### config.mk
export PLATFORM = ihp-sg13g2
export DESIGN_NAME = cacheline_burst_adapter
export DESIGN_NICKNAME = d
export VERILOG_FILES = /design/src/rtl/cacheline_burst_adapter.sv
export SDC_FILE = /design/constraint.sdc
export NUM_CORES = 1
export LEC_CHECK = 0
export BUFFER_PORTS_ARGS = -buffer_cell sg13g2_buf_4
export CORE_MARGIN = 35
export CORE_UTILIZATION = 50
export CTS_CLUSTER_SIZE = 8
export DETAILED_ROUTE_END_ITERATION = 7
export PLACE_DENSITY = 0.76
export SETUP_SLACK_MARGIN = 0.1
export SYNTH_ARGS = -nofsm -noshare
export SYNTH_HDL_FRONTEND = slang
export SYNTH_SLANG_ARGS = --single-unit
### constraint.sdc
create_clock -name clk -period 2.1 [get_ports clk]
set_input_delay 0.42 -clock clk [delete_from_list [all_inputs] [get_ports clk]]
set_output_delay 0.42 -clock clk [all_outputs]
set_load 0.005 [all_outputs]
### src/rtl/cacheline_burst_adapter.sv
// Cacheline <-> burst-memory adapter: splits a LINE_BITS write into BEAT_BITS beats and
// assembles read beats into a line. Define BURST_ADAPTER_PERF_EN to enable perf counters.
module cacheline_burst_adapter #(
   parameter int unsigned LINE_BITS = 256,
   parameter int unsigned BEAT_BITS = 64
) (
   input  logic                 clk,
   input  logic                 rst,
   input  logic [31:0]          dfp_addr,
   input  logic                 dfp_read,
   input  logic                 dfp_write,
   input  logic [LINE_BITS-1:0] dfp_wdata,
   output logic [LINE_BITS-1:0] dfp_rdata,
   output logic                 dfp_resp,
   output logic [31:0]          bmem_addr,
   output logic                 bmem_read,
   output logic                 bmem_write,
   output logic [BEAT_BITS-1:0] bmem_wdata,
   input  logic                 bmem_ready,
   input  logic [BEAT_BITS-1:0] bmem_rdata,
   input  logic                 bmem_rvalid,
   output logic                 protocol_err,
   output logic [31:0]          perf_rd_cnt,
   output logic [31:0]          perf_wr_cnt
);

   localparam int unsigned BEATS = LINE_BITS / BEAT_BITS;
   localparam int unsigned CNT_W = (BEATS > 1) ? $clog2(BEATS) : 1;
   localparam int unsigned IDX_W = $clog2(LINE_BITS);

   typedef enum logic [2:0] {
      IDLE,
      WR_BURST,
      RD_REQ,
      RD_COLLECT,
      RESP
   } state_t;

   state_t                 r_state;
   state_t                 w_next;
   logic [31:0]            r_addr;
   logic [LINE_BITS-1:0]   r_line;
   logic [LINE_BITS-1:0]   r_rdata;
   logic [CNT_W-1:0]       r_cnt;
   logic                   r_err;
   logic                   w_last;
   logic                   w_accept;
   logic [IDX_W-1:0]       w_base;
   logic                   w_unused_addr;

   // low address bits select a byte within the line and are intentionally dropped
   assign w_unused_addr = ^dfp_addr[4:0];

   assign w_last   = (r_cnt == CNT_W'(BEATS - 1));
   assign w_accept = dfp_write | dfp_read;
   assign w_base   = IDX_W'(r_cnt) * IDX_W'(BEAT_BITS);

   assign dfp_rdata    = r_rdata;
   assign protocol_err = r_err;

   always_ff @(posedge clk) begin
      if (rst) r_state <= IDLE;
      else     r_state <= w_next;
   end

   // next-state and bus-side decode
   always_comb begin
      w_next     = r_state;
      bmem_read  = 1'b0;
      bmem_write = 1'b0;
      bmem_wdata = '0;
      bmem_addr  = '0;
      dfp_resp   = 1'b0;
      case (r_state)
         IDLE: begin
            if (dfp_write)     w_next = WR_BURST;
            else if (dfp_read) w_next = RD_REQ;
         end
         WR_BURST: begin
            bmem_addr  = r_addr;
            bmem_write = 1'b1;
            bmem_wdata = r_line[w_base +: BEAT_BITS];
            if (bmem_ready && w_last) w_next = RESP;
         end
         RD_REQ: begin
            bmem_addr = r_addr;
            bmem_read = 1'b1;
            if (bmem_ready) w_next = RD_COLLECT;
         end
         RD_COLLECT: begin
            bmem_addr = r_addr;
            if (bmem_rvalid && w_last) w_next = RESP;
         end
         RESP: begin
            bmem_addr = r_addr;
            dfp_resp  = 1'b1;
            w_next    = IDLE;
         end
         default: w_next = IDLE;
      endcase
   end

   // request latch, beat counter, read-line assembly and sticky error
   always_ff @(posedge clk) begin
      if (rst) begin
         r_addr  <= '0;
         r_line  <= '0;
         r_rdata <= '0;
         r_cnt   <= '0;
         r_err   <= 1'b0;
      end else begin
         if (bmem_rvalid && (r_state != RD_COLLECT)) r_err <= 1'b1;
         case (r_state)
            IDLE: begin
               if (w_accept) begin
                  r_addr <= {dfp_addr[31:5], 5'b0};
                  r_line <= dfp_wdata;
                  r_cnt  <= '0;
               end
            end
            WR_BURST: begin
               if (bmem_ready) r_cnt <= r_cnt + CNT_W'(1);
            end
            RD_COLLECT: begin
               if (bmem_rvalid) begin
                  r_rdata[w_base +: BEAT_BITS] <= bmem_rdata;
                  r_cnt                        <= r_cnt + CNT_W'(1);
               end
            end
            default: ;
         endcase
      end
   end

`ifdef BURST_ADAPTER_PERF_EN
   logic        r_is_wr;
   logic [31:0] r_rd_cnt;
   logic [31:0] r_wr_cnt;

   // completed-line counters, bumped as the response is issued
   always_ff @(posedge clk) begin
      if (rst) begin
         r_is_wr  <= 1'b0;
         r_rd_cnt <= '0;
         r_wr_cnt <= '0;
      end else begin
         if ((r_state == IDLE) && w_accept) r_is_wr <= dfp_write;
         if (r_state == RESP) begin
            if (r_is_wr) r_wr_cnt <= r_wr_cnt + 32'd1;
            else         r_rd_cnt <= r_rd_cnt + 32'd1;
         end
      end
   end

   assign perf_rd_cnt = r_rd_cnt;
   assign perf_wr_cnt = r_wr_cnt;
`else
   assign perf_rd_cnt = '0;
   assign perf_wr_cnt = '0;
`endif

endmodule
==> results of run 1 <==
-- cell type report --
type / count / area, sq um
clock buffer: 98 / 4450
clock inverter: 1 / 5.44
fill: 4980 / 35900
inverter: 3 / 16.3
multi-input combinational: 1818 / 19500
sequential: 545 / 26700
tie: 614 / 4460
timing repair buffer: 1065 / 13200
-- power breakdown --
part	total (mW)	internal, mW	switching (mW)
Combinational	2.25	1.02	1.23
Clock	10.0	6.77	3.25
Sequential	14.7	14.6	0.140
-- final timing paths --
path                    endpoint  slack, ns     startpoint
setup / recovery  bmem_wdata[23]       0.24       r_cnt[1]
setup reg to reg      r_addr[19]       0.35     r_state[2]
hold / removal        r_line[81]       0.24  dfp_wdata[81]
hold reg to reg       r_line[12]       0.30     r_line[12]
-- routing by layer --
| metal | global-route usage (%) | up-vias |
|---|---|---|
| Metal1 | - | 11500 |
| Metal5 | 0 | - |
| Metal3 | 19.2 | 213 |
| Metal4 | 0.105 | 2 |
| Metal2 | 26.6 | 9857 |
-- synthesized netlist by cell type, drive strengths merged --
library cell | number | share of area (%)
nor3 | 3 | 0.079
nand4 | 3 | 0.062
mux4 | 64 | 4.6
dfrbpq | 545 | 51
mux2 | 1 | 0.034
nand2 | 1083 | 17
or2 | 2 | 0.034
nor2b | 5 | 0.11
o21ai | 3 | 0.052
or3 | 1 | 0.024
xnor2 | 1 | 0.028
nand3 | 2 | 0.034
tiehi | 1 | 0.014
inv | 3 | 0.031
buf | 283 | 12
tielo | 1 | 0.014
and2 | 94 | 1.6
nor4 | 1 | 0.041
nand3b | 1 | 0.024
a21oi | 543 | 13
nand2b | 5 | 0.12
nor2 | 5 | 0.083
a22oi | 1 | 0.021
-- state kept, by name (all words and copies together) (netlist names) --
signal / flops
dfp_rdata: 256
protocol_err: 1
r_addr: 27
r_cnt: 2
r_line: 256
r_state: 3
-- cell families after synthesis --
kind of cell	synth area share [%]
buffers and inverters	12.5
DFF	50.6
other	0.0275
xor gates and xnor gates	0.0275
muxes	4.66
and+or+nand+nor	19.4
AOI/OAI and AO/OA	12.8
-- through the flow --
stage          utilization [%]  hold slack (ns)  cell area, sq um
2_1_floorplan                -            0.269             57200
3_3_place_gp              61.2            0.285             63800
3_5_place_dp              61.2            0.292             63800
4_1_cts                   65.5            0.162             68300
5_1_grt                   65.5            0.171             68300
6_report                  65.5            0.243             68300
-- cell usage in the layout, fill, tap and decap left out, types with 4 or more instances in the layout --
master    Yosys  routed
tiehi         1     545
and2_1       93      92
inv_1         3       4
a21oi_1     213     213
a21oi_2     330     330
buf_2        21      80
nand2_1     752     752
buf_4         9     713
dfrbpq_1    545     544
tielo         1      69
buf_8        36      11
buf_1       117     261
nand2_2     331     331
buf_16      100      98
mux4_1       64      64
-- worst max-delay path, cell delays in order (launching register included) --
cell and delay, ns:
dfrbpq_1 0.26, buf_8 0.13, buf_2 0.14, buf_1 0.21, mux4_1 0.19, and2_1 0.09
buf_4 0.08
-- what timing repair did --
item,CTS,global route
setup buffers,3,1
pin swaps,1,1
cloned,0,0
endpoints found under the setup margin,75,41
gates resized for setup,8,6
==> out/metrics.yaml, run 1 <==
timing:
  worst_pin_slew_ns: 0.517
  hold_viol_final: 0
  rsz0062_at_grt: "no"
  setup_ws_ns: 0.243
  finalCritPeriodShare_pct: 88.4
  fanout_violations: 1
  report.final.slew_viol_count: 0
  slew_headroom_pct: 79.4
  period_needed_ns: 1.86
  setup_viol: 0
  tns_ns: 0
  max_freq_ghz: 0.538
  skew_ns: 0.00615
placement:
  hpwl_um: 118000
  port_buffers: 703
  place_ws_ns: 0.275
  dp_cells: 4041
  gp_congestion: 0.630
run:
  drv_cap: 0
floorplanning:
  die_y_um: 395
  initial_utilization_pct: 50.6
  die_w_um: 395
  io-pin-count: 778
  num_rows: 85
  dieArea_sq_um: 156000
  num_tap_cells: 0
  core_sq_um: 104000
worst_setup_path:
  crit_type: "reg2out"
  start_kind: "register"
  path_max_fanout: 7
  critPathRequiredTime_ns: 1.68
  r2r_cells: 8
  endpoint_kind: "primary output"
  arrival_ns: 1.44
clock_network:
  cts.sinks: 545
  worstSkewPairLatency_ns: 0.33
  cts_made_buffers: 86
  cts_buffer_depth: 3
  clk_pin_slew_ns: 0.02
  cts_tree: "built"
  htreeDepth: 4
  root_buffer: "buf_16"
  holdBufCountCts: 0
detailed_routing:
  vias_per_cell: 5.21
  drc_errors: 0
  avgRoutedWirePerCell_um: 33.7
  wl_metal3_um: 65600
  wl_metal4_um: 1550
  drtPass1Iterations: 5
  wl_metal2_um: 72600
  drt_iter0_drc: 1033
  vias: 21600
  highest_layer: "Metal5"
  drt_wl_total_um: 140000
  ant_nets: 0
synthesis:
  yosysWarnings: 1
  synthDistinctLibCells: 34
  synthCells: 2651
  syn_area_sq_um: 52800
  avgSynthCellArea_sq_um: 19.9
  yosysSeqAreaShare_pct: 50.6
  ys_seq_elements: 545
outcome:
  status: "complete, but fails checks"
  violations: "fanout limit"
cells_and_area:
  syn_to_final_growth_pct: 29.5
  fin_cells: 4144
  layout.nets: 4491
  diodes: 0
  drive_gt1_share_pct: 38.1
global_routing:
  grt_pass1_vias: 23100
  grt_pass1_wl_um: 194000
  antenna_found_initial: 0
  grt_usage_pct: 11.3
  grt_max_degree: 17
  grt_overflow: 0
hold_path:
  whs_path_depth: 3
  hold_path_class: "in2reg"
power:
  p_leak_nw: 2790
  power_mw: 27.0
  peakVddDrop_v: 0.0402
  powerDensity_nw_per_um2: 395
Note: power is estimated with default switching activity, not from simulation.
==> run 2: changes to the inputs <==
--- a/config.mk
+++ b/config.mk
@@ -8,2 +8,3 @@
 export BUFFER_PORTS_ARGS = -buffer_cell sg13g2_buf_4
+export CORE_ASPECT_RATIO = 1.25
 export CORE_MARGIN = 35
==> constraint.sdc (replaced) <==
create_clock -name clk -period 2.1 [get_ports clk]
set_input_delay 0.315 -clock clk [delete_from_list [all_inputs] [get_ports clk]]
set_output_delay 0.315 -clock clk [all_outputs]
set_load 0.005 [all_outputs]
==> run 2 against run 1 <==
Against the previous run:
- the flow still finishes with violations (fanout limit)
- global-route usage is 0.19 points lower
- clock skew is 0.0035 ns higher
- cell count is 0.14% lower
- utilization is 0.059 points lower
- power hardly changed
- first-iteration DRC count is 6.7% lower
- non-clock buffer count is 6 lower
- critical path depth is 1 higher
- largest power group unchanged
==> out/metrics.yaml, run 2 (same netlist as run 1, synthesis figures left out) <==
cells_and_area:
  final_cell_mix: "nand2_1 (752), buf_4 (714), tiehi (545), dfrbpq_1 (543), nand2_2 (331)"
  diodes: 0
  layout_commonest_cell: "nand2_1"
  syn_to_final_growth_pct: 29.4
  final-seq-area_sq_um: 26700
  drive_gt1_share_pct: 37.5
  layout.nets: 4485
  multi_input_area_sq_um: 19500
  fin_area_sq_um: 68300
  fill_cells: 5052
hold_path:
  whs_path_depth: 3
  min_to: "r_line[141]"
  min_from: "dfp_wdata[141]"
  hold_path_class: "in2reg"
clock_network:
  root_buffer: "buf_16"
  worstSkewPairLatency_ns: 0.33
  cts_buffer_depth: 3
  cts_made_buffers: 86
  clk_pin_slew_ns: 0.03
  cts_tree: "built"
  cts.sinks: 545
  htreeDepth: 4
detailed_routing:
  drc_errors: 0
  vias_per_cell: 5.16
  ant_nets: 0
  wl_metal4_um: 1740
  drtPass1Iterations: 5
  wl_metal3_um: 70600
  drt_iter0_drc: 964
  drt_wl_total_um: 137000
  vias: 21300
  avgRoutedWirePerCell_um: 33.1
  wl_metal2_um: 64800
global_routing:
  antenna_found_initial: 0
  grt_usage_pct: 11.1
  grt_pass1_vias: 22800
  grt_max_degree: 17
  grt_overflow: 0
  grt_pass1_wl_um: 193000
power:
  p_switching_mw: 4.62
  powerDensity_nw_per_um2: 395
  comb_power_share_pct: 8.2
  p_leak_nw: 2770
  internal_power_mw: 22.4
  p_sw_share_pct: 17.1
  seqPwrFrac_pct: 54.6
  peakVddDrop_v: 0.00875
  clockPowerShare_pct: 37.2
floorplanning:
  die_y_um: 433
  die_w_um: 361
  num_tap_cells: 0
  io-pin-count: 778
  initial_utilization_pct: 50.6
  dieArea_sq_um: 156000
  num_rows: 95
  core_sq_um: 104000
run:
  drv_cap: 0
timing:
  finalCritPeriodShare_pct: 85.7
  slew_headroom_pct: 85.0
  report.final.slew_viol_count: 0
  fanout_violations: 1
  worst_pin_slew_ns: 0.376
  rsz0062_at_grt: "no"
  tns_ns: 0
  hold_viol_final: 0
  max_freq_ghz: 0.555
  period_needed_ns: 1.80
  hold_slack_ns: 0.149
  setup_ws_ns: 0.300
  skew_ns: 0.00962
  setup_viol: 0
worst_setup_path:
  path_max_fanout: 8
  critPathMaxStageDelay_ns: 0.20
  r2r_cells: 7
  crit_type: "reg2out"
  timing.rr.end: "dfp_rdata[95]"
  crit-reg2reg-launch: "r_state[1]"
  cp-startpoint: "r_state[2]"
  critPathRequiredTime_ns: 1.78
  arrival_ns: 1.49
  reg2reg_setup_slack_ns: 0.32
  critPathMostFrequentCell: "buf_2"
  critPathSlowestCell: "and2_2"
  endpoint_kind: "primary output"
  worstPathCellList: "buf_2, nor2b_2, and2_2, buf_2, buf_1, and2_1, buf_4"
  start_kind: "register"
placement:
  port_buffers: 703
  place_ws_ns: 0.300
  hpwl_um: 117000
  gp_congestion: 0.636
  place_area_sq_um: 63700
outcome:
  violations: "fanout limit"
  status: "complete, but fails checks"
-- run 2: cell count changes in the layout (fill, tap and decap cells not counted), sizes merged --
cell,change
buf,-6
-- run 2: final cells by class --
class,instances,area share [%]
timing repair buffer,1059,19.3
sequential,545,39.1
tie,614,6.53
multi-input combinational,1818,28.5
clock inverter,1,0.00797
inverter,3,0.0239
clock buffer,98,6.51
-- run 2: repair_timing --
item,4_1_cts,5_1_grt
hold buffers,0,0
setup endpoints to repair,71,39
gates resized for setup,6,13
pin swaps,1,0
setup buffers,3,0
-- run 2: routing by layer --
| metal | GRT usage, % | vias to the layer above | part of all wire (%) |
|---|---|---|---|
| Metal1 | - | 11500 | - |
| Metal2 | 24.1 | 9547 | 47 |
| Metal3 | 20.5 | 289 | 51 |
| Metal4 | 0.0133 | 0 | 1.3 |
| Metal5 | 0 | - | 0 |
-- run 2: how the worst max path moves through the flow --
stage | to | slack, ns | depth (start not counted)
6_report | bmem_wdata[39] | 0.30 | 7
3_3_place_gp | bmem_addr[7] | 0.31 | 5
2_1_floorplan | bmem_wdata[55] | 0.96 | 5
5_1_grt | bmem_wdata[39] | 0.15 | 7
4_1_cts | bmem_wdata[28] | 0.12 | 6
3_5_place_dp | bmem_addr[19] | 0.30 | 5
-- run 2: per-stage QoR --
stage / utilization [%] / total power [mW] / instances
6_report: 65.5 / 27.0 / 4138
2_1_floorplan: - / 16.6 / 3263
4_1_cts: 65.4 / 27.0 / 4138
3_5_place_dp: 61.1 / 17.0 / 4036
5_1_grt: 65.5 / 27.6 / 4138
3_3_place_gp: 61.1 / 17.0 / 4036
-- run 2: worst max-delay path, delay by kind of cell (launching register included) --
kind / cells / cell delay (ns)
flip-flops: 1 / 0.18
AND/OR/NAND/NOR: 3 / 0.42
buffers and inverters: 4 / 0.55
-- run 2: power groups by stage --
stage               registers (mW)  logic [mW]  clock network (mW)
floorplan                     14.8        1.83                   0
global placement              14.8        2.14                   0
detailed placement            14.8        2.17                   0
CTS                           14.7        2.19                10.1
global route                  14.8        2.41                10.5
finish                        14.7        2.21                10.1
==> run 3: changes to the inputs <==
Settings changed: CAP_MARGIN set to 10, CORE_ASPECT_RATIO 1.25 to not set, CTS_BUF_LIST set to sg13g2_buf_2 sg13g2_buf_4 sg13g2_buf_8.
==> run 3 against run 2 <==
Against the previous run:
- the flow still finishes with violations (fanout limit)
- routed wire length about the same
- via count unchanged
- maximum frequency decreased by 2.1%
- hold slack got worse by 0.057 ns
- setup slack got worse by 0.038 ns
- largest cell class unchanged
- highest routed layer is now Metal5
==> out/metrics.yaml, run 3 (same netlist as run 1, synthesis figures left out) <==
outcome:
  status: "complete, but fails checks"
  violations: "fanout limit"
detailed_routing:
  wl_metal4_um: 1610
  drc_errors: 0
  vias: 21300
  ant_nets: 0
  vias_per_cell: 5.16
  drtPass1Iterations: 5
  drt_iter0_drc: 975
  wl_metal3_um: 65700
  highest_layer: "Metal5"
  wl_metal2_um: 69800
  drt_wl_total_um: 137000
  avgRoutedWirePerCell_um: 33.1
power:
  powerDensity_nw_per_um2: 348
  p_switching_mw: 4.06
  p_leak_nw: 2840
  p_sw_share_pct: 17.6
  peakVddDrop_v: 0.0112
  seqPwrFrac_pct: 63.8
  clockPowerShare_pct: 26.5
  internal_power_mw: 19.0
  comb_power_share_pct: 9.8
placement:
  place_area_sq_um: 63700
  hpwl_um: 117000
  place_ws_ns: 0.244
  port_buffers: 703
  gp_congestion: 0.633
worst_setup_path:
  endpoint_kind: "primary output"
  critPathMaxStageDelay_ns: 0.28
  path_max_fanout: 8
  worst-path-buf-inv: 3
  arrival_ns: 1.52
  start_kind: "register"
  critPathRequiredTime_ns: 1.78
  critPathSlowestCell: "mux4_1"
  cp.depth: 5
  crit_family: "buffers and inverters"
  r2r_cells: 9
  worstPathCellList: "buf_2, buf_4, mux4_1, and2_1, buf_4"
  critPathMostFrequentCell: "buf_4"
  crit_type: "reg2out"
cells_and_area:
  layout_commonest_cell: "nand2_1"
  drive_gt1_share_pct: 37.8
  final_cell_mix: "nand2_1 (752), buf_4 (719), tiehi (545), dfrbpq_1 (544), nand2_2 (331)"
  fin_area_sq_um: 66200
  fill_cells: 5235
  layout.nets: 4485
  final_util_pct: 63.5
  diodes: 0
  syn_to_final_growth_pct: 25.4
timing:
  period_needed_ns: 1.84
  tns_ns: 0
  finalCritPeriodShare_pct: 87.6
  max_freq_ghz: 0.544
  slew_headroom_pct: 79.4
  rsz0062_at_grt: "no"
  fanout_violations: 1
  setup_viol: 0
  worst_pin_slew_ns: 0.518
  skew_ns: 0.00922
  report.final.slew_viol_count: 0
  setup_ws_ns: 0.261
  hold_viol_final: 0
floorplanning:
  die_w_um: 395
  initial_utilization_pct: 50.6
  num_tap_cells: 0
  io-pin-count: 778
  num_rows: 85
  dieArea_sq_um: 156000
  die_y_um: 395
  core_sq_um: 104000
clock_network:
  cts_tree: "built"
  htreeDepth: 4
  cts_buffer_depth: 3
  clk_pin_slew_ns: 0.03
  cts.sinks: 545
  worstSkewPairLatency_ns: 0.38
  holdBufCountCts: 0
  root_buffer: "buf_8"
  cts_made_buffers: 86
global_routing:
  grt_pass1_vias: 23300
  antenna_found_initial: 0
  grt_overflow: 0
  grt_max_degree: 17
  grt_pass1_wl_um: 192000
  grt_usage_pct: 11.1
hold_path:
  hold_path_class: "in2reg"
  whs_path_depth: 3
run:
  drv_cap: 0
[run 3: changes by cell type in the layout (fill, tap and decap cells not counted), sizes merged]
cell,change
buf,-1
inv,+1
[run 3: layout make-up]
cell class / count / area, sq um / share of cell area (%)
multi-input combinational: 1818 / 19500 / 29.4
clock buffer: 97 / 2290 / 3.46
sequential: 545 / 26700 / 40.4
tie: 614 / 4460 / 6.74
timing repair buffer: 1059 / 13200 / 20.0
inverter: 3 / 16.3 / 0.0247
clock inverter: 2 / 23.6 / 0.0356
[run 3: timing repair]
action	in CTS	in global routing
resized for setup	13	9
hold endpoints to repair	0	0
gates cloned	0	0
pin swaps	2	0
setup buffers	5	0
endpoints found under the setup margin	71	50
[run 3: worst register-to-register path: cells and delay by family, from the launching register on]
kind,cells,stage delay [ns]
and+or+nand+nor,3,0.51
DFF,1,0.24
buffers and inverters,5,0.85
AOI/OAI and AO/OA,1,0.07
[run 3: path summary, 6_finish.rpt]
| check | to | slack, ns | start |
|---|---|---|---|
| min reg2reg | dfp_rdata[112] | 0.30 | dfp_rdata[112] |
| max | bmem_wdata[18] | 0.26 | r_cnt[0] |
| max reg2reg | r_line[94] | 0.29 | r_state[2] |
| min | r_line[169] | 0.09 | dfp_wdata[169] |
[run 3: per-layer routing]
metal   vias up  GRT usage, %
Metal1    11500             -
Metal2     9639          25.6
Metal3      213          19.4
Metal4        2        0.0726
Metal5        -             0
[run 3: power groups by stage]
stage / Sequential [mW] / Combinational [mW] / Clock [mW]
floorplan: 14.8 / 1.83 / 0
global placement: 14.8 / 2.18 / 0
detailed placement: 14.8 / 2.21 / 0
CTS: 14.7 / 2.23 / 6.16
global route: 14.7 / 2.45 / 6.53
finish: 14.7 / 2.25 / 6.11
[run 3: per-stage QoR]
stage / power (mW) / hold WS [ns] / std cells
floorplan: 16.6 / 0.269 / 3263
global placement: 17.0 / 0.279 / 4032
detailed placement: 17.0 / 0.289 / 4034
CTS: 23.1 / 0.0326 / 4138
global route: 23.7 / 0.00835 / 4138
finish: 23.1 / 0.0923 / 4138
